Note: the PDK is modified. The flow below ran on IHP SG13G2 with a modified .lib file, in which the cells' delays, pin capacitances and power were randomly rescaled. The results are therefore not those of the original IHP SG13G2. The other PDK files (.lef, .gds, wire RC) are unchanged.

<file path="config.mk">
export PLATFORM = ihp-sg13g2
export DESIGN_NAME = video_raster_gen
export DESIGN_NICKNAME = d
export VERILOG_FILES = /design/src/rtl/video_raster_gen.sv
export SDC_FILE = /design/constraint.sdc
export NUM_CORES = 1
export LEC_CHECK = 0
export BUFFER_PORTS_ARGS = -buffer_cell sg13g2_buf_2
export CORE_MARGIN = 18
export CORE_UTILIZATION = 45
export CTS_CLUSTER_DIAMETER = 60
export DETAILED_ROUTE_END_ITERATION = 7
export GPL_ROUTABILITY_DRIVEN = 1
export HOLD_SLACK_MARGIN = 0.02
export LIB_FILES = /design/modified/sg13g2_stdcell_typ_1p20V_25C.lib
export PLACE_DENSITY_LB_ADDON = 0.08
export SYNTH_ARGS = -nofsm -noshare
export SYNTH_HDL_FRONTEND = slang
export SYNTH_SLANG_ARGS = --single-unit
</file>
<file path="constraint.sdc">
create_clock -name clk42_i -period 2.13 [get_ports clk42_i]
set_input_delay 0.213 -clock clk42_i [delete_from_list [all_inputs] [get_ports clk42_i]]
set_output_delay 0.213 -clock clk42_i [all_outputs]
set_load 0.01 [all_outputs]
</file>
<file path="src/rtl/video_raster_gen.sv">
// Character-based video raster generator: pixel divider, char/x/y/frame counters,
// registered sync/blank/active/interrupt decodes and one-clock strobes.
module video_raster_gen #(
  parameter int PIX_DIV      = 6,
  parameter int CHAR_PIX     = 8,
  parameter int H_TOTAL      = 56,
  parameter int H_ACTIVE     = 32,
  parameter int H_SYNC_START = 40,
  parameter int H_SYNC_LEN   = 4,
  parameter int V_TOTAL      = 320,
  parameter int V_ACTIVE     = 192,
  parameter int V_SYNC_START = 248,
  parameter int V_SYNC_LEN   = 4,
  parameter int INT_LINE     = 248,
  parameter int INT_LEN      = 64,
  parameter int FRAME_W      = 7
) (
  input  logic                        clk42_i,
  input  logic                        res_i,
  input  logic                        en_i,
  input  logic                        dscan_i,
  output logic                        pix_stb_o,
  output logic [$clog2(CHAR_PIX)-1:0] char_cnt_o,
  output logic [5:0]                  ray_cntx_o,
  output logic [8:0]                  ray_cnty_o,
  output logic [FRAME_W-1:0]          cnt_frame_o,
  output logic                        hsync_o,
  output logic                        vsync_o,
  output logic                        hblank_o,
  output logic                        vblank_o,
  output logic                        active_o,
  output logic                        int_o,
  output logic                        line_stb_o,
  output logic                        frame_stb_o
);

  localparam int DIV_W = $clog2(PIX_DIV);
  localparam int CW    = $clog2(CHAR_PIX);
  localparam int IW    = $clog2(INT_LEN + 1);

  localparam logic [DIV_W-1:0] DIV_LAST_N = DIV_W'(PIX_DIV - 1);
  localparam logic [DIV_W-1:0] DIV_LAST_D = DIV_W'(PIX_DIV / 2 - 1);
  localparam logic [CW-1:0]    CHAR_LAST  = CW'(CHAR_PIX - 1);
  localparam logic [5:0]       H_LAST     = 6'(H_TOTAL - 1);
  localparam logic [8:0]       V_LAST     = 9'(V_TOTAL - 1);
  localparam logic [6:0]       H_ACT      = 7'(H_ACTIVE);
  localparam logic [6:0]       HS_BEG     = 7'(H_SYNC_START);
  localparam logic [6:0]       HS_END     = 7'(H_SYNC_START + H_SYNC_LEN);
  localparam logic [9:0]       V_ACT      = 10'(V_ACTIVE);
  localparam logic [9:0]       VS_BEG     = 10'(V_SYNC_START);
  localparam logic [9:0]       VS_END     = 10'(V_SYNC_START + V_SYNC_LEN);
  localparam logic [8:0]       INT_Y      = 9'(INT_LINE);
  localparam logic [IW-1:0]    INT_LAST   = IW'(INT_LEN - 1);

  logic [DIV_W-1:0]   div_q, div_d;
  logic [CW-1:0]      char_q, char_d;
  logic [5:0]         x_q, x_d;
  logic [8:0]         y_q, y_d;
  logic [FRAME_W-1:0] frame_q, frame_d;
  logic [IW-1:0]      int_cnt_q, int_cnt_d;
  logic               dscan_q, dscan_d;
  logic               pix_stb_q, pix_stb_d, line_stb_q, line_stb_d, frame_stb_q, frame_stb_d;
  logic               hsync_q, hsync_d, vsync_q, vsync_d, hblank_q, hblank_d;
  logic               vblank_q, vblank_d, active_q, active_d, int_q, int_d;

  logic [DIV_W-1:0] div_last;
  logic             tick, char_wrap, x_wrap, y_wrap;

  // NOTE: every signal assigned here gets a default first, so no path leaves a latch.
  always_comb begin
    div_last    = dscan_q ? DIV_LAST_D : DIV_LAST_N;
    tick        = en_i && (div_q == div_last);
    div_d       = div_q;
    char_d      = char_q;
    x_d         = x_q;
    y_d         = y_q;
    frame_d     = frame_q;
    dscan_d     = dscan_q;
    int_cnt_d   = int_cnt_q;
    int_d       = int_q;
    hsync_d     = hsync_q;
    vsync_d     = vsync_q;
    hblank_d    = hblank_q;
    vblank_d    = vblank_q;
    active_d    = active_q;
    pix_stb_d   = 1'b0;
    line_stb_d  = 1'b0;
    frame_stb_d = 1'b0;
    char_wrap   = 1'b0;
    x_wrap      = 1'b0;
    y_wrap      = 1'b0;

    if (en_i) div_d = tick ? '0 : div_q + 1'b1;

    if (tick) begin
      pix_stb_d = 1'b1;
      char_wrap = (char_q == CHAR_LAST);
      x_wrap    = char_wrap && (x_q == H_LAST);
      y_wrap    = x_wrap && (y_q == V_LAST);
      char_d    = char_wrap ? '0 : char_q + 1'b1;
      if (char_wrap) x_d = x_wrap ? '0 : x_q + 1'b1;
      if (x_wrap)    y_d = y_wrap ? '0 : y_q + 1'b1;
      if (y_wrap) begin
        frame_d = frame_q + 1'b1;
        // Scan rate may only change on a frame boundary so a frame never mixes periods.
        dscan_d = dscan_i;
      end
      line_stb_d  = x_wrap;
      frame_stb_d = y_wrap;

      hblank_d = ({1'b0, x_d} >= H_ACT);
      vblank_d = ({1'b0, y_d} >= V_ACT);
      active_d = !hblank_d && !vblank_d;
      hsync_d  = ({1'b0, x_d} >= HS_BEG) && ({1'b0, x_d} < HS_END);
      vsync_d  = ({1'b0, y_d} >= VS_BEG) && ({1'b0, y_d} < VS_END);

      // Interrupt window counts pixels, so it may run across a line wrap.
      if ((y_d == INT_Y) && (x_d == '0) && (char_d == '0)) begin
        int_d     = 1'b1;
        int_cnt_d = '0;
      end else if (int_q) begin
        if (int_cnt_q == INT_LAST) int_d = 1'b0;
        else int_cnt_d = int_cnt_q + 1'b1;
      end
    end
  end

  // NOTE: state flops use non-blocking assignments so all of them update together at the edge.
  always_ff @(posedge clk42_i or posedge res_i) begin
    if (res_i) begin
      div_q       <= '0;
      char_q      <= '0;
      x_q         <= '0;
      y_q         <= '0;
      frame_q     <= '0;
      int_cnt_q   <= '0;
      dscan_q     <= 1'b0;
      pix_stb_q   <= 1'b0;
      line_stb_q  <= 1'b0;
      frame_stb_q <= 1'b0;
      hsync_q     <= 1'b0;
      vsync_q     <= 1'b0;
      hblank_q    <= 1'b0;
      vblank_q    <= 1'b0;
      active_q    <= 1'b0;
      int_q       <= 1'b0;
    end else begin
      div_q       <= div_d;
      char_q      <= char_d;
      x_q         <= x_d;
      y_q         <= y_d;
      frame_q     <= frame_d;
      int_cnt_q   <= int_cnt_d;
      dscan_q     <= dscan_d;
      pix_stb_q   <= pix_stb_d;
      line_stb_q  <= line_stb_d;
      frame_stb_q <= frame_stb_d;
      hsync_q     <= hsync_d;
      vsync_q     <= vsync_d;
      hblank_q    <= hblank_d;
      vblank_q    <= vblank_d;
      active_q    <= active_d;
      int_q       <= int_d;
    end
  end

  assign pix_stb_o   = pix_stb_q;
  assign char_cnt_o  = char_q;
  assign ray_cntx_o  = x_q;
  assign ray_cnty_o  = y_q;
  assign cnt_frame_o = frame_q;
  assign hsync_o     = hsync_q;
  assign vsync_o     = vsync_q;
  assign hblank_o    = hblank_q;
  assign vblank_o    = vblank_q;
  assign active_o    = active_q;
  assign int_o       = int_q;
  assign line_stb_o  = line_stb_q;
  assign frame_stb_o = frame_stb_q;

endmodule

</file>
<file path="ihp-sg13g2_excerpts/config.mk">
# Excerpt of ihp-sg13g2/config.mk
# A value set with ?= is a default, which the design's own settings replace.
export DONT_USE_CELLS += \
sg13g2_lgcp_1 \
sg13g2_sighold \
sg13g2_slgcp_1 \
sg13g2_dfrbp_2
export IO_PLACER_V ?= Metal2
export IO_PLACER_H ?= Metal3
export MIN_ROUTING_LAYER    ?= Metal2
export MAX_ROUTING_LAYER    ?= Metal5
</file>
<file path="ihp-sg13g2_excerpts/tech.lef">
# Excerpt of ihp-sg13g2/lef/sg13g2_tech.lef
LAYER Metal2
  TYPE ROUTING ;
  DIRECTION VERTICAL ;
  PITCH 0.48 ;
  WIDTH 0.20 ;
END Metal2
LAYER Metal3
  TYPE ROUTING ;
  DIRECTION HORIZONTAL ;
  PITCH 0.42 ;
  WIDTH 0.20 ;
END Metal3
LAYER Metal4
  TYPE ROUTING ;
  DIRECTION VERTICAL ;
  PITCH 0.48 ;
  WIDTH 0.20 ;
END Metal4
LAYER Metal5
  TYPE ROUTING ;
  DIRECTION HORIZONTAL ;
  PITCH 0.42 ;
  WIDTH 0.20 ;
END Metal5
# Excerpt of ihp-sg13g2/lef/sg13g2_stdcell.lef
SITE CoreSite
  CLASS CORE ;
  SIZE 0.48 BY 3.78 ;
END CoreSite
</file>
<file path="ihp-sg13g2_excerpts/setRC.tcl">
# Excerpt of ihp-sg13g2/setRC.tcl
# kohm/um and pF/um, for estimates until the routed wires are extracted.
set_layer_rc -layer Metal2 -resistance 2.53519E-03 -capacitance 1.69121E-04
set_layer_rc -layer Metal3 -resistance 1.54329E-03 -capacitance 1.82832E-04
set_layer_rc -layer Metal4 -resistance 6.31424E-04 -capacitance 1.66454E-04
set_layer_rc -layer Metal5 -resistance 6.84051E-04 -capacitance 8.57431E-05
set_wire_rc -signal -resistance 2.07259E-03 -capacitance 1.73072E-04
set_wire_rc -clock -resistance 2.48603E-03 -capacitance 1.44812E-04
</file>
<file path="ihp-sg13g2_excerpts/modified/cells.lib">
/* modified .lib: these are not the original PDK's values */
/* Excerpt of the modified library that the flow read. Cells: for some kinds of gate, the type with
   the most total area after synthesis (run 1). It also covers part of the worst setup path after
   layout (run 1). Some of that path's arcs have their delay table, with only the index points near
   the path's slews and loads. Of an arc's conditions, only those that set its delay on the path are
   kept. Further tables are examples, with their first few index points only. Other cells,
   attributes and tables are omitted. */
/* /design/modified/sg13g2_stdcell_typ_1p20V_25C.lib (modified) */
library (sg13g2_stdcell_typ_1p20V_25C) {
  delay_model : table_lookup;
  capacitive_load_unit (1,pf);
  leakage_power_unit : "1pW";
  time_unit : "1ns";
  voltage_unit : "1V";
  nom_voltage : 1.2;
  power_lut_template (POWER_7x7ds1) {
    variable_1 : input_transition_time;
    variable_2 : total_output_net_capacitance;
  }
  lu_table_template (TIMING_DELAY_7x7ds1) {
    variable_1 : input_net_transition;
    variable_2 : total_output_net_capacitance;
  }
  power_lut_template (passive_POWER_7x1ds1) {
    variable_1 : input_transition_time;
  }
  cell (sg13g2_a21o_1) {
    area : 12.7008;
    cell_leakage_power : 202.619;
    pin (X) {
      direction : "output";
      function : "((A1*A2)+B1)";
      timing () {
        related_pin : "A1";
        timing_sense : positive_unate;
        timing_type : combinational;
        cell_rise (TIMING_DELAY_7x7ds1) {
          index_1 ("0.0186, 0.0966");
          index_2 ("0.001, 0.0234, 0.039");
          values ( \
            "0.064615, 0.121168, 0.156378", \
            "0.0933144, 0.149967, 0.185161" \
          );
        }
      }
    }
    pin (A1) {
      direction : "input";
      capacitance : 0.00250017;
      rise_capacitance : 0.00249318;
      fall_capacitance : 0.00250717;
    }
    pin (A2) {
      direction : "input";
      capacitance : 0.00258275;
      rise_capacitance : 0.00262328;
      fall_capacitance : 0.00254222;
    }
    pin (B1) {
      direction : "input";
      capacitance : 0.0024211;
      rise_capacitance : 0.00248028;
      fall_capacitance : 0.00236193;
    }
  }
  cell (sg13g2_and3_1) {
    area : 12.7008;
    cell_leakage_power : 196.527;
    pin (X) {
      direction : "output";
      function : "(A*B*C)";
      timing () {
        related_pin : "A";
        timing_sense : positive_unate;
        timing_type : combinational;
        cell_rise (TIMING_DELAY_7x7ds1) {
          index_1 ("0.0186, 0.0966, 0.174");
          index_2 ("0.001, 0.0234, 0.039");
          values ( \
            "0.0782133, 0.143992, 0.18224", \
            "0.105879, 0.172102, 0.2106", \
            "0.126019, 0.193577, 0.232094" \
          );
        }
      }
    }
    pin (A) {
      direction : "input";
      capacitance : 0.00187643;
      rise_capacitance : 0.00187116;
      fall_capacitance : 0.00188169;
    }
    pin (B) {
      direction : "input";
      capacitance : 0.00186066;
      rise_capacitance : 0.00189183;
      fall_capacitance : 0.00182949;
    }
    pin (C) {
      direction : "input";
      capacitance : 0.00186664;
      rise_capacitance : 0.00190669;
      fall_capacitance : 0.00182658;
    }
  }
  cell (sg13g2_buf_1) {
    area : 7.2576;
    cell_leakage_power : 193.055;
    pin (X) {
      direction : "output";
      function : "A";
      timing () {
        related_pin : "A";
        timing_sense : positive_unate;
        timing_type : combinational;
        cell_fall (TIMING_DELAY_7x7ds1) {
          index_1 ("0.174, 0.3294");
          index_2 ("0.001, 0.0234");
          values ( \
            "0.126505, 0.196157", \
            "0.15927, 0.233507" \
          );
        }
      }
    }
    pin (A) {
      direction : "input";
      capacitance : 0.00172018;
      rise_capacitance : 0.00174247;
      fall_capacitance : 0.00169788;
    }
  }
  cell (sg13g2_dfrbpq_1) {
    area : 48.9888;
    cell_leakage_power : 730.038;
    pin (Q) {
      direction : "output";
      function : "IQ";
      timing () {
        related_pin : "CLK";
        timing_sense : non_unate;
        timing_type : rising_edge;
        cell_rise (TIMING_DELAY_7x7ds1) {
          index_1 ("0.0186, 0.0966");
          index_2 ("0.0234, 0.039");
          values ( \
            "0.188323, 0.225141", \
            "0.220747, 0.257664" \
          );
        }
      }
    }
    pin (CLK) {
      direction : "input";
      capacitance : 0.00249271;
      rise_capacitance : 0.00267242;
      fall_capacitance : 0.00228306;
      internal_power () {
        rise_power (passive_POWER_7x1ds1) {
          index_1 ("0.0186, 0.0966");
          values ( \
            "0.00883744, 0.0085284" \
          );
        }
      }
    }
    pin (D) {
      direction : "input";
      capacitance : 0.00127766;
      rise_capacitance : 0.00126858;
      fall_capacitance : 0.00128675;
    }
    pin (RESET_B) {
      direction : "input";
      capacitance : 0.00457799;
      rise_capacitance : 0.00458693;
      fall_capacitance : 0.00457054;
    }
    ff (IQ,IQN) {
      clear : "RESET_B'";
      clocked_on : "CLK";
      next_state : "D";
    }
  }
  cell (sg13g2_inv_1) {
    area : 5.4432;
    cell_leakage_power : 71.1936;
    pin (Y) {
      direction : "output";
      function : "!(A)";
      timing () {
        related_pin : "A";
        timing_sense : negative_unate;
        timing_type : combinational;
        cell_rise (TIMING_DELAY_7x7ds1) {
          index_1 ("0.0186, 0.0966");
          index_2 ("0.001, 0.0234");
          values ( \
            "0.0166574, 0.0687665", \
            "0.0322651, 0.103177" \
          );
        }
      }
    }
    pin (A) {
      direction : "input";
      capacitance : 0.00266673;
      rise_capacitance : 0.00271486;
      fall_capacitance : 0.00261861;
    }
  }
  cell (sg13g2_mux2_1) {
    area : 18.144;
    cell_leakage_power : 293.143;
    pin (X) {
      direction : "output";
      function : "(!S*A0)+(S*A1)";
      timing () {
        related_pin : "A0";
        timing_sense : positive_unate;
        timing_type : combinational;
        cell_rise (TIMING_DELAY_7x7ds1) {
          index_1 ("0.0186, 0.0966");
          index_2 ("0.001, 0.0234, 0.039");
          values ( \
            "0.0816506, 0.154637, 0.200513", \
            "0.118354, 0.191684, 0.23766" \
          );
        }
      }
      internal_power () {
        related_pin : "S";
        rise_power (POWER_7x7ds1) {
          index_1 ("0.0186, 0.0966");
          index_2 ("0.001, 0.0234");
          values ( \
            "0.00925831, 0.00964652", \
            "0.00916514, 0.00953366" \
          );
        }
      }
    }
    pin (A0) {
      direction : "input";
      capacitance : 0.00183516;
      rise_capacitance : 0.00186319;
      fall_capacitance : 0.00180713;
    }
    pin (A1) {
      direction : "input";
      capacitance : 0.00190384;
      rise_capacitance : 0.00193175;
      fall_capacitance : 0.00187593;
    }
    pin (S) {
      direction : "input";
      capacitance : 0.0033332;
      rise_capacitance : 0.00336375;
      fall_capacitance : 0.00330266;
    }
  }
  cell (sg13g2_nand4_1) {
    area : 10.8864;
    cell_leakage_power : 102.56;
    pin (Y) {
      direction : "output";
      function : "!(A*B*C*D)";
      timing () {
        related_pin : "D";
        timing_sense : negative_unate;
        timing_type : combinational;
        cell_fall (TIMING_DELAY_7x7ds1) {
          index_1 ("0.0186, 0.0966, 0.174");
          index_2 ("0.001, 0.0234, 0.039");
          values ( \
            "0.109502, 0.344375, 0.506139", \
            "0.143608, 0.38278, 0.545021", \
            "0.16698, 0.413736, 0.576687" \
          );
        }
      }
    }
    pin (A) {
      direction : "input";
      capacitance : 0.00264135;
      rise_capacitance : 0.00267027;
      fall_capacitance : 0.00261241;
    }
    pin (B) {
      direction : "input";
      capacitance : 0.00276951;
      rise_capacitance : 0.00285842;
      fall_capacitance : 0.00268059;
    }
    pin (C) {
      direction : "input";
      capacitance : 0.00278674;
      rise_capacitance : 0.00288735;
      fall_capacitance : 0.00268614;
    }
    pin (D) {
      direction : "input";
      capacitance : 0.00275939;
      rise_capacitance : 0.00287157;
      fall_capacitance : 0.00264723;
    }
  }
  cell (sg13g2_nor2b_1) {
    area : 9.072;
    cell_leakage_power : 298.291;
    pin (Y) {
      direction : "output";
      function : "!(A+!B_N)";
    }
    pin (A) {
      direction : "input";
      capacitance : 0.00266037;
      rise_capacitance : 0.00272762;
      fall_capacitance : 0.00259312;
    }
    pin (B_N) {
      direction : "input";
      capacitance : 0.002062;
      rise_capacitance : 0.00208948;
      fall_capacitance : 0.00203452;
    }
  }
  cell (sg13g2_nor3_1) {
    area : 9.072;
    pin (Y) {
      direction : "output";
      function : "!(A+B+C)";
      timing () {
        related_pin : "C";
        timing_sense : negative_unate;
        timing_type : combinational;
        cell_rise (TIMING_DELAY_7x7ds1) {
          index_1 ("0.0186, 0.0966");
          index_2 ("0.001, 0.0234");
          values ( \
            "0.0764083, 0.355705", \
            "0.1111, 0.396595" \
          );
        }
      }
    }
    pin (A) {
      direction : "input";
      capacitance : 0.00273999;
      rise_capacitance : 0.00270282;
      fall_capacitance : 0.00277716;
    }
    pin (B) {
      direction : "input";
      capacitance : 0.00275026;
      rise_capacitance : 0.00274151;
      fall_capacitance : 0.00275901;
    }
    pin (C) {
      direction : "input";
      capacitance : 0.00263787;
      rise_capacitance : 0.00270832;
      fall_capacitance : 0.00256742;
    }
  }
  cell (sg13g2_o21ai_1) {
    area : 9.072;
    cell_leakage_power : 273.542;
    pin (Y) {
      direction : "output";
      function : "!((A1+A2)*B1)";
      timing () {
        related_pin : "A1";
        timing_sense : negative_unate;
        timing_type : combinational;
        cell_rise (TIMING_DELAY_7x7ds1) {
          index_1 ("0.0186, 0.0966, 0.174");
          index_2 ("0.001, 0.0234, 0.039");
          values ( \
            "0.0621626, 0.207973, 0.307815", \
            "0.0886739, 0.23811, 0.338215", \
            "0.105912, 0.263901, 0.364373" \
          );
        }
      }
    }
    pin (A1) {
      direction : "input";
      capacitance : 0.00296696;
      rise_capacitance : 0.00304848;
      fall_capacitance : 0.00288545;
    }
    pin (A2) {
      direction : "input";
      capacitance : 0.00293973;
      rise_capacitance : 0.00310424;
      fall_capacitance : 0.00277522;
    }
    pin (B1) {
      direction : "input";
      capacitance : 0.00282447;
      rise_capacitance : 0.00290367;
      fall_capacitance : 0.00274528;
    }
  }
  cell (sg13g2_or4_1) {
    area : 14.5152;
    cell_leakage_power : 189.887;
    pin (X) {
      direction : "output";
      function : "(A+B+C+D)";
      timing () {
        related_pin : "A";
        timing_sense : positive_unate;
        timing_type : combinational;
        cell_rise (TIMING_DELAY_7x7ds1) {
          index_1 ("0.0186, 0.0966, 0.174");
          index_2 ("0.001, 0.0234, 0.039");
          values ( \
            "0.0871395, 0.176976, 0.233975", \
            "0.142713, 0.232352, 0.28937", \
            "0.181115, 0.272347, 0.329158" \
          );
        }
      }
    }
    pin (A) {
      direction : "input";
      capacitance : 0.00181149;
      rise_capacitance : 0.00182071;
      fall_capacitance : 0.00180228;
    }
    pin (B) {
      direction : "input";
      capacitance : 0.001748;
      rise_capacitance : 0.00177257;
      fall_capacitance : 0.00172344;
    }
    pin (C) {
      direction : "input";
      capacitance : 0.00172507;
      rise_capacitance : 0.00176076;
      fall_capacitance : 0.00168939;
    }
    pin (D) {
      direction : "input";
      capacitance : 0.0016676;
      rise_capacitance : 0.0017406;
      fall_capacitance : 0.00159461;
    }
  }
  cell (sg13g2_xnor2_1) {
    area : 14.5152;
    cell_leakage_power : 385.639;
    pin (Y) {
      direction : "output";
      function : "!(A^B)";
      internal_power () {
        related_pin : "B";
        rise_power (POWER_7x7ds1) {
          index_1 ("0.0186, 0.0966, 0.174");
          index_2 ("0.001, 0.0234");
          values ( \
            "0.00771602, 0.00768395", \
            "0.00738895, 0.00754187", \
            "0.00739436, 0.00755539" \
          );
        }
      }
    }
    pin (A) {
      direction : "input";
      capacitance : 0.0037666;
      rise_capacitance : 0.00378884;
      fall_capacitance : 0.00374436;
    }
    pin (B) {
      direction : "input";
      capacitance : 0.00340917;
      rise_capacitance : 0.00342344;
      fall_capacitance : 0.0033949;
    }
  }
  cell (sg13g2_xor2_1) {
    area : 14.5152;
    pin (X) {
      direction : "output";
      function : "(A^B)";
      timing () {
        related_pin : "B";
        timing_sense : positive_unate;
        timing_type : combinational;
        when : "!A";
        cell_rise (TIMING_DELAY_7x7ds1) {
          index_1 ("0.0966, 0.174");
          index_2 ("0.001, 0.0234");
          values ( \
            "0.111485, 0.248678", \
            "0.133841, 0.271114" \
          );
        }
      }
    }
    pin (A) {
      direction : "input";
      capacitance : 0.00384933;
      rise_capacitance : 0.00389515;
      fall_capacitance : 0.00380351;
    }
    pin (B) {
      direction : "input";
      capacitance : 0.00344086;
      rise_capacitance : 0.00349524;
      fall_capacitance : 0.00338648;
    }
  }
}
</file>
(results with the modified .lib)
Cells and area after synthesis (run 1), for the excerpt's cell types
instances and area
  cell type                      number  total area (sq um)
  dfrbpq_1                       44      2,155.5
  xnor2_1                        13      188.7
  mux2_1                         9       163.3
  nor2b_1                        16      145.2
  nand4_1                        11      119.8
  o21ai_1                        13      117.9
  xor2_1                         8       116.1
  inv_1                          16      87.1
  nor3_1                         8       72.6
  and3_1                         5       63.5
  a21o_1                         4       50.8
  buf_1                          7       50.8
  or4_1                          3       43.5
  types not in the excerpt (19)  76      794.6
  all cells                      233     4,169.4

Cell delays on the worst setup path of the routed design (run 1)
Extracted parasitics: loads include the wires, and delays are computed at the effective capacitance, not at the whole load.

launch
  kind = reg2reg
  launch clock arrival = 0.2748 ns

arc by arc
  cell type  pins      edges         wire delay to the input (ns)  input slew (ns)  fanout  load (pF)  cell delay (ns)
  dfrbpq_1   CLK -> Q  rise -> rise  0.0000                        0.0529           8       0.0326     0.2241
  nand4_1    D -> Y    rise -> fall  0.0006                        0.1171           2       0.0106     0.2534
  nor3_2     B -> Y    fall -> rise  0.0001                        0.1980           2       0.0116     0.2204
  nand3b_1   B -> Y    rise -> fall  0.0001                        0.1809           6       0.0269     0.3708
  buf_1      A -> X    fall -> fall  0.0002                        0.3274           5       0.0182     0.2159
  nor3_1     C -> Y    fall -> rise  0.0002                        0.0852           1       0.0040     0.1447
  xor2_1     B -> X    rise -> rise  0.0000                        0.1381           1       0.0015     0.1266

end of the path
  data arrival time = 1.8319 ns
  required time = 2.3034 ns
  path slack = 0.4715 ns

(results with the modified .lib)
==> flow_summary.json, run 1 <==
{
  "cts_hold_buf": 0,
  "skew_ns": 0.00448,
  "drt_wl_total_mm": 6.87,
  "dieArea_um2": 17500,
  "start_util_pct": 46.0,
  "drc": 0,
  "dpl-instance-area_um2": 4500,
  "track_usage_pct": 5.83,
  "n_fill_cell": 523,
  "vias_per_cell": 5.89,
  "p_leak_nw": 541,
  "period_minus_slack_ns": 1.66,
  "power.net_switching_w": 0.000322,
  "antenna_found_initial": 0,
  "htree_levels": 3,
  "crit_path_start_kind": "register",
  "drt.antenna.violating_nets": 0,
  "p_int_w": 0.00116,
  "fin_cells": 288,
  "drv_cap": 0,
  "antenna_cells": 0,
  "hold_violations": 0,
  "yosys.area.top_type": "dfrbpq_1",
  "area_growth_pct": 11.5,
  "wl_metal4_um": 18,
  "nNetsFinal": 290,
  "clkPwrFrac_pct": 20.4,
  "io_pins": 38,
  "clk_latency_ns": 0.28,
  "n_tap_cell": 0,
  "ys_ff_latch": 44,
  "fin_crit_sh_pct": 77.9,
  "dr.pass1.iters": 5,
  "dp_hpwl_mm": 5.24,
  "root_buffer": "buf_4",
  "path_buf_inv": 1,
  "p_per_area_nw_per_um2": 320,
  "cts_tree": "done",
  "hold_class": "input pin to register",
  "regArea_um2": 2160,
  "avgSynthCellArea_um2": 17.9,
  "ir_drop_v": 0.00201,
  "drv_fanout": 0,
  "cp_top_family": "simple AND/OR/NAND/NOR gates",
  "cts_resized": 0,
  "synth_fp_nets": 237,
  "drt-initial-drc-count": 114,
  "grt_setup_unrepaired": "false",
  "drv_slew": 0,
  "crit_chain": "nand4_1 > nor3_2 > nand3b_1 > buf_1 > nor3_1 > xor2_1",
  "power_frac_comb_pct": 11.9,
  "core_area_um2": 9070,
  "grt_pass1_vias": 1791,
  "netlist.area_leader.share_pct": 51.7,
  "worstPathMaxFanout": 8,
  "p_total_w": 0.00149,
  "syn_area_um2": 4170,
  "fin_setup_tns_ns": 0,
  "relSlewSlack_pct": 79.5,
  "fmax_mhz": 603,
  "grt_max_degree": 9,
  "cts.sinks": 44,
  "dp.cells": 275,
  "portBuffers": 37,
  "avgRoutedWirePerCell_um": 23.8,
  "switching_share_pct": 21.7,
  "drive_gt1_share_pct": 19.4,
  "crit_arrival_ns": 1.83,
  "endpoint_kind": "register",
  "pre_cts_slack_ns": 0.478,
  "final_cell_mix": "dfrbpq_1, buf_2, inv_1",
  "postCtsSetupBuffers": 0,
  "cp_slowest_stage_delay_ns": 0.37,
  "metal2Wirelength_mm": 3.60,
  "yosysUniqueCellTypes": 32,
  "gp_congestion": 0.474,
  "grt_first_pass_wirelength_mm": 11.2,
  "worstMarginPinSlew_ns": 0.514,
  "clkTransAtPathRegs_ns": 0.05,
  "gr-total-overflow": 0,
  "stdcell_area_um2": 4650,
  "crit_type": "register to register",
  "numCtsBuffers": 9,
  "vias": 1697,
  "outcome": "finished clean",
  "p_seq_share_pct": 67.7,
  "seq_area_frac_synth_pct": 51.7,
  "synth_cells": 233,
  "dieWidth_um": 132,
  "die_y_um": 132,
  "setup_ws_ns": 0.471,
  "layout_commonest_cell": "dfrbpq_1",
  "setup_viol": 0,
  "worstPathRequired_ns": 2.30,
  "rows": 25,
  "synth_area_leaders": "dfrbpq_1, xnor2_1, mux2_1, nor2b_1, nand4_1",
  "wl_metal3_mm": 3.25,
  "multi_input_area_um2": 1780,
  "slowest_stage": "nand3b_1",
  "synth-warning-count": 1,
  "cts_buffer_depth": 2
}
final cells by class:
cell class,count,share of cell area [%]
inverter,16,1.87
clock inverter,4,0.468
sequential,44,46.4
clock buffer,9,2.81
timing repair buffer,56,10.2
multi-input combinational,159,38.3
power by group through the flow:
stage | registers (W) | logic [W] | clock network, W
4_1_cts | 0.00101 | 0.000180 | 0.000315
3_3_place_gp | 0.00102 | 0.000175 | 0
6_report | 0.00101 | 0.000176 | 0.000304
2_1_floorplan | 0.00102 | 0.000115 | 0
5_1_grt | 0.00101 | 0.000196 | 0.000346
3_5_place_dp | 0.00102 | 0.000177 | 0
synthesized netlist by cell type:
library cell  instances
or4_1                 3
buf_8                 1
nor2_1                8
or4_2                 1
dfrbpq_1             44
nand3b_1              3
o21ai_1              13
or2_1                 1
nand2b_1              5
or3_1                 1
xor2_1                8
and3_1                5
buf_2                 3
nor2b_1              16
nand3_1              10
mux2_1                9
nor4_1                4
nand2b_2              1
nand2_1              16
and2_1                6
inv_1                16
a22oi_1               2
a21o_1                4
nor3_1                8
xnor2_1              13
nand2_2               1
nor4_2                5
nor3_2                2
a21oi_1               3
nand4_1              11
buf_4                 3
buf_1                 7
through the flow:
step / hold slack [ns] / util (%)
6_report: 0.138 / 51.3
5_1_grt: 0.115 / 51.3
4_1_cts: 0.131 / 51.3
3_5_place_dp: 0.231 / 49.6
3_3_place_gp: 0.228 / 49.6
2_1_floorplan: 0.224 / -
cell families (layout without fill, tap and decap cells):
| family | Yosys count | count (layout) | share of synthesized area (%) |
|---|---|---|---|
| buffers and inverters | 30 | 85 | 5.57 |
| multiplexers | 9 | 9 | 3.92 |
| XOR/XNOR | 21 | 21 | 7.31 |
| flip-flops | 44 | 44 | 51.7 |
| AND/OR/NAND/NOR | 107 | 107 | 26.3 |
| AO/OA/AOI/OAI | 22 | 22 | 5.22 |
routing by layer:
metal / track usage [%] / share of wire [%] / up-vias
Metal1: - / - / 940
Metal2: 14.3 / 52 / 755
Metal3: 9.58 / 47 / 2
Metal4: 0 / 0.26 / 0
Metal5: 0 / 0 / -
final timing paths:
path / startpoint / to / slack [ns] / cells past startpoint
max: char_cnt_o[1] / ray_cnty_o[5] / 0.47 / 6
min: dscan_i / dscan_q / 0.14 / 2
max reg2reg: char_cnt_o[1] / ray_cnty_o[5] / 0.47 / 6
min reg2reg: cnt_frame_o[6] / cnt_frame_o[6] / 0.24 / 1
max in group asynchronous: res_i / frame_stb_o / 1.34 / 4
min in group asynchronous: res_i / int_cnt_q[2] / 0.24 / 2
sequential cells by signal, indices dropped and copies added, names as in the netlist:
register / count
line_stb_o: 1
pix_stb_o: 1
vsync_o: 1
active_o: 1
int_o: 1
char_cnt_o: 3
vblank_o: 1
int_cnt_q: 7
dscan_q: 1
ray_cntx_o: 6
cnt_frame_o: 7
hsync_o: 1
ray_cnty_o: 9
frame_stb_o: 1
div_q: 3
Note: power is estimated with default switching activity, not from simulation.
==> run 2: changes to the inputs <==
- clock period: 2.13 -> 1.7 ns (I/O delays scaled with it)
(results with the modified .lib)
==> flow_summary.json, run 2 (synthesized netlist as in run 1, its figures left out) <==
{
  "outcome": "finished clean",
  "dp_hpwl_mm": 5.34,
  "rows": 25,
  "p_leak_nw": 529,
  "worstMarginPinSlew_ns": 0.334,
  "numCtsBuffers": 9,
  "drt-initial-drc-count": 80,
  "period_minus_slack_ns": 1.52,
  "n_fill_cell": 532,
  "vias": 1746,
  "avgRoutedWirePerCell_um": 23.7,
  "drv_fanout": 0,
  "hold_class": "input pin to register",
  "clk_latency_ns": 0.27,
  "gr-total-overflow": 0,
  "cts_buffer_depth": 2,
  "grt_pass1_vias": 1874,
  "die_y_um": 132,
  "area_growth_pct": 13.1,
  "grt_setup_unrepaired": "true",
  "r2r_cells": 6,
  "skew_ns": 0.00612,
  "antenna_cells": 0,
  "rr_startpoint": "char_cnt_o[1]",
  "cp-startpoint": "char_cnt_o[1]",
  "fmax_mhz": 659,
  "track_usage_pct": 5.97,
  "vias_per_cell": 5.92,
  "drt.antenna.violating_nets": 0,
  "drive_gt1_share_pct": 20.3,
  "power_frac_comb_pct": 11.9,
  "dpl-instance-area_um2": 4540,
  "clkTransAtPathRegs_ns": 0.05,
  "drc": 0,
  "clkPwrFrac_pct": 20.1,
  "layout_commonest_cell": "dfrbpq_1",
  "antenna_found_initial": 0,
  "crit_arrival_ns": 1.67,
  "crit_type": "register to register",
  "fin_cells": 295,
  "drt_wl_total_mm": 6.99,
  "worstPathRequired_ns": 1.86,
  "drv_cap": 0,
  "drv_slew": 0,
  "dieWidth_um": 132,
  "worstPathMaxFanout": 8,
  "p_int_w": 0.00146,
  "endpoint": "int_cnt_q[2]",
  "relSlewSlack_pct": 86.7,
  "p_total_w": 0.00185,
  "fin_util_pct": 52.0,
  "p_seq_share_pct": 68.0,
  "start_util_pct": 46.0,
  "p_per_area_nw_per_um2": 393,
  "rrSetupSlack_ns": 0.18,
  "portBuffers": 37,
  "cts_tree": "done",
  "n_tap_cell": 0,
  "crit_path_start_kind": "register",
  "root_buffer": "buf_4",
  "power.net_switching_w": 0.000391,
  "final_cell_mix": "dfrbpq_1, buf_2, buf_1",
  "dr.pass1.iters": 4,
  "dp.cells": 280,
  "endpoint_kind": "register",
  "core_area_um2": 9070,
  "switching_share_pct": 21.1,
  "largest_reg_flops": 9,
  "grt_first_pass_wirelength_mm": 11.7,
  "stdcell_area_um2": 4720,
  "metal2Wirelength_mm": 3.72,
  "wl_metal3_mm": 3.22,
  "ir_drop_v": 0.00282,
  "cts.sinks": 44,
  "fin_crit_sh_pct": 89.2,
  "dieArea_um2": 17500,
  "gp_congestion": 0.474,
  "io_pins": 38,
  "htree_levels": 3,
  "hold_violations": 0,
  "setup_viol": 0,
  "r2r_end": "int_cnt_q[2]",
  "grt_max_degree": 9,
  "nNetsFinal": 297,
  "wl_metal4_um": 45
}
-- run 2: cell count changes in the layout (fill, tap and decap cells not counted) --
cell    delta
buf_2      +3
nor4_2     +1
nor4_1     -1
buf_1      +4
-- run 2: layout make-up --
type                    instances  area (um^2)  share of cell area, %
clock inverters                 4         21.8                  0.462
multi-input cells             159         1790                   38.0
repair buffers                 63          530                   11.2
flip-flops and latches         44         2160                   45.7
clock buffers                   9          131                   2.77
inverters                      16         87.1                   1.85
-- run 2: layer usage --
layer | track usage, % | share of wire (%) | up-vias
Metal4 | 0 | 0.64 | 0
Metal3 | 9.46 | 46 | 11
Metal5 | 0 | 0 | -
Metal1 | - | - | 953
Metal2 | 15.1 | 53 | 782
-- run 2: power groups by stage --
| stage | logic (W) | clock network, W | registers (W) |
|---|---|---|---|
| after detailed placement | 0.000223 | 0 | 0.00128 |
| after floorplan | 0.000144 | 0 | 0.00128 |
| after global placement | 0.000223 | 0 | 0.00128 |
| final | 0.000221 | 0.000372 | 0.00126 |
| after CTS | 0.000225 | 0.000389 | 0.00126 |
| after global routing | 0.000250 | 0.000426 | 0.00127 |
-- run 2: through the flow --
stage                     TNS (ns)  hold WS (ns)  setup WS [ns]
after detailed placement         0         0.230          0.165
after floorplan                  0         0.224          0.360
after CTS                        0        0.0841          0.142
final                            0        0.0900          0.183
after global routing      -0.00307        0.0698       -0.00307
after global placement           0         0.228          0.191
-- run 2: repair_timing --
action	4_1_cts	5_1_grt
gates resized for setup	0	2
hold buffers	0	0
setup buffers	0	2
endpoints found under the setup margin	0	7
-- run 2: how the worst min path moves through the flow --
| stage | start | to | depth (start not counted) |
|---|---|---|---|
| after floorplan | int_cnt_q[6] | int_cnt_q[6] | 1 |
| after global placement | cnt_frame_o[6] | cnt_frame_o[6] | 1 |
| after detailed placement | cnt_frame_o[6] | cnt_frame_o[6] | 1 |
| after CTS | dscan_i | dscan_q | 2 |
| after global routing | dscan_i | dscan_q | 2 |
| final | dscan_i | dscan_q | 2 |
-- run 2: critical path: stages (launching register included) --
cell	delay [ns]
dfrbpq_1	0.22
nand4_1	0.26
nor3_2	0.22
mux2_1	0.23
nand3_1	0.06
buf_1	0.20
nor2b_1	0.22
==> run 3: changes to the inputs <==
- REMOVE_ABC_BUFFERS: not set -> 1
- SLEW_MARGIN: not set -> 20
(results with the modified .lib)
==> flow_summary.json, run 3 (synthesized netlist as in run 1, its figures left out) <==
{
  "drt_wl_total_mm": 6.90,
  "antenna_cells": 0,
  "p_leak_nw": 536,
  "die_y_um": 132,
  "core_area_um2": 9070,
  "p_per_area_nw_per_um2": 396,
  "dp_hpwl_mm": 5.27,
  "grt_first_pass_wirelength_mm": 11.3,
  "slowest_stage": "nand4_1",
  "io_pins": 38,
  "crit_type": "register to register",
  "outcome": "finished clean",
  "nNetsFinal": 297,
  "drt.antenna.violating_nets": 0,
  "portBuffers": 37,
  "cts_buffer_depth": 2,
  "postCtsSetupBuffers": 0,
  "rows": 25,
  "cp_slowest_stage_delay_ns": 0.26,
  "track_usage_pct": 5.87,
  "antenna_found_initial": 0,
  "final_cell_mix": "dfrbpq_1, buf_2, buf_1",
  "drv_cap": 0,
  "htree_levels": 3,
  "ir_drop_v": 0.00267,
  "clk_latency_ns": 0.27,
  "n_tap_cell": 0,
  "cts_resized": 0,
  "worstPathMaxFanout": 8,
  "cts_tree": "done",
  "period_minus_slack_ns": 1.54,
  "drt-initial-drc-count": 136,
  "worstMarginPinSlew_ns": 0.303,
  "grt_setup_unrepaired": "false",
  "vias": 1734,
  "fmax_mhz": 650,
  "endpoint_kind": "register",
  "hold_violations": 0,
  "drc": 0,
  "largest_reg_flops": 9,
  "vias_per_cell": 5.88,
  "clkTransAtPathRegs_ns": 0.05,
  "drive_gt1_share_pct": 20.0,
  "skew_ns": 0.00538,
  "start_util_pct": 46.0,
  "drv_slew": 0,
  "fin_util_pct": 51.9,
  "dieWidth_um": 132,
  "root_buffer": "buf_4",
  "worstPathRequired_ns": 1.87,
  "numCtsBuffers": 9,
  "setup_viol": 0,
  "grt_pass1_vias": 1821,
  "p_total_w": 0.00186,
  "layout_commonest_cell": "dfrbpq_1",
  "gr-total-overflow": 0,
  "hold_class": "input pin to register",
  "fin_setup_tns_ns": 0,
  "cts.sinks": 44,
  "relSlewSlack_pct": 87.9,
  "gp_congestion": 0.482,
  "crit_chain": "nand4_1 > nor3_2 > nand3b_1 > buf_1 > buf_1 > nor3_1 > xor2_1",
  "crit_arrival_ns": 1.70,
  "area_growth_pct": 12.9,
  "grt_max_degree": 9,
  "dr.pass1.iters": 4,
  "crit_path_start_kind": "register",
  "dieArea_um2": 17500,
  "avgRoutedWirePerCell_um": 23.4,
  "drv_fanout": 0,
  "cpMostUsedCell": "buf_1",
  "cts_hold_buf": 0,
  "fin_crit_sh_pct": 90.5
}
run 3: changes by cell type in the layout (fill, tap and decap cells not counted):
cell | previous run | this run
nor4_1 | 3 | 4
nor4_2 | 6 | 5
run 3: path summary, 6_finish.rpt:
check | start | end | slack (ns) | cells after the start
worst min-delay path | dscan_i | dscan_q | 0.1 | 2
worst max-delay path | char_cnt_o[1] | ray_cnty_o[5] | 0.16 | 7
worst min register to register | cnt_frame_o[6] | cnt_frame_o[6] | 0.24 | 1
max in group asynchronous | res_i | frame_stb_o | 0.96 | 4
min in group asynchronous | res_i | vblank_o | 0.16 | 2
worst max register to register | char_cnt_o[1] | ray_cnty_o[5] | 0.16 | 7
run 3: metal layers:
layer   wire (um)  vias to the layer above  track usage, %
Metal5          0                        -               0
Metal4         90                        0               0
Metal3       3110                       23            9.24
Metal2       3690                      759            15.0
Metal1          -                      952               -
run 3: final cells by class:
type	instances	area [um^2]
clock buffers	9	131
repair buffers	63	530
clock inverters	4	21.8
inverters	16	87.1
flip-flops and latches	44	2160
multi-input cells	159	1780
fillers	521	4370
run 3: critical path: cells and delay by family (launching register included):
kind | cells | cell delay (ns)
and+or+nand+nor | 4 | 0.74
buffers and inverters | 2 | 0.34
DFF | 1 | 0.22
xor gates and xnor gates | 1 | 0.13
run 3: power breakdown:
part,internal (W),switching [W]
sequential,0.00120,0.0000607
clock,0.000162,0.000217
combinational,0.0000973,0.000124
run 3: through the flow:
stage / worst slack [ns] / cells / cell area (um^2) / hold slack (ns)
after global placement: 0.168 / 279 / 4530 / 0.227
after detailed placement: 0.144 / 279 / 4530 / 0.229
after global routing: 0.0127 / 295 / 4710 / 0.0687
after floorplan: 0.165 / 219 / 4020 / 0.224
final: 0.162 / 295 / 4710 / 0.0987
after CTS: 0.127 / 292 / 4680 / 0.0853
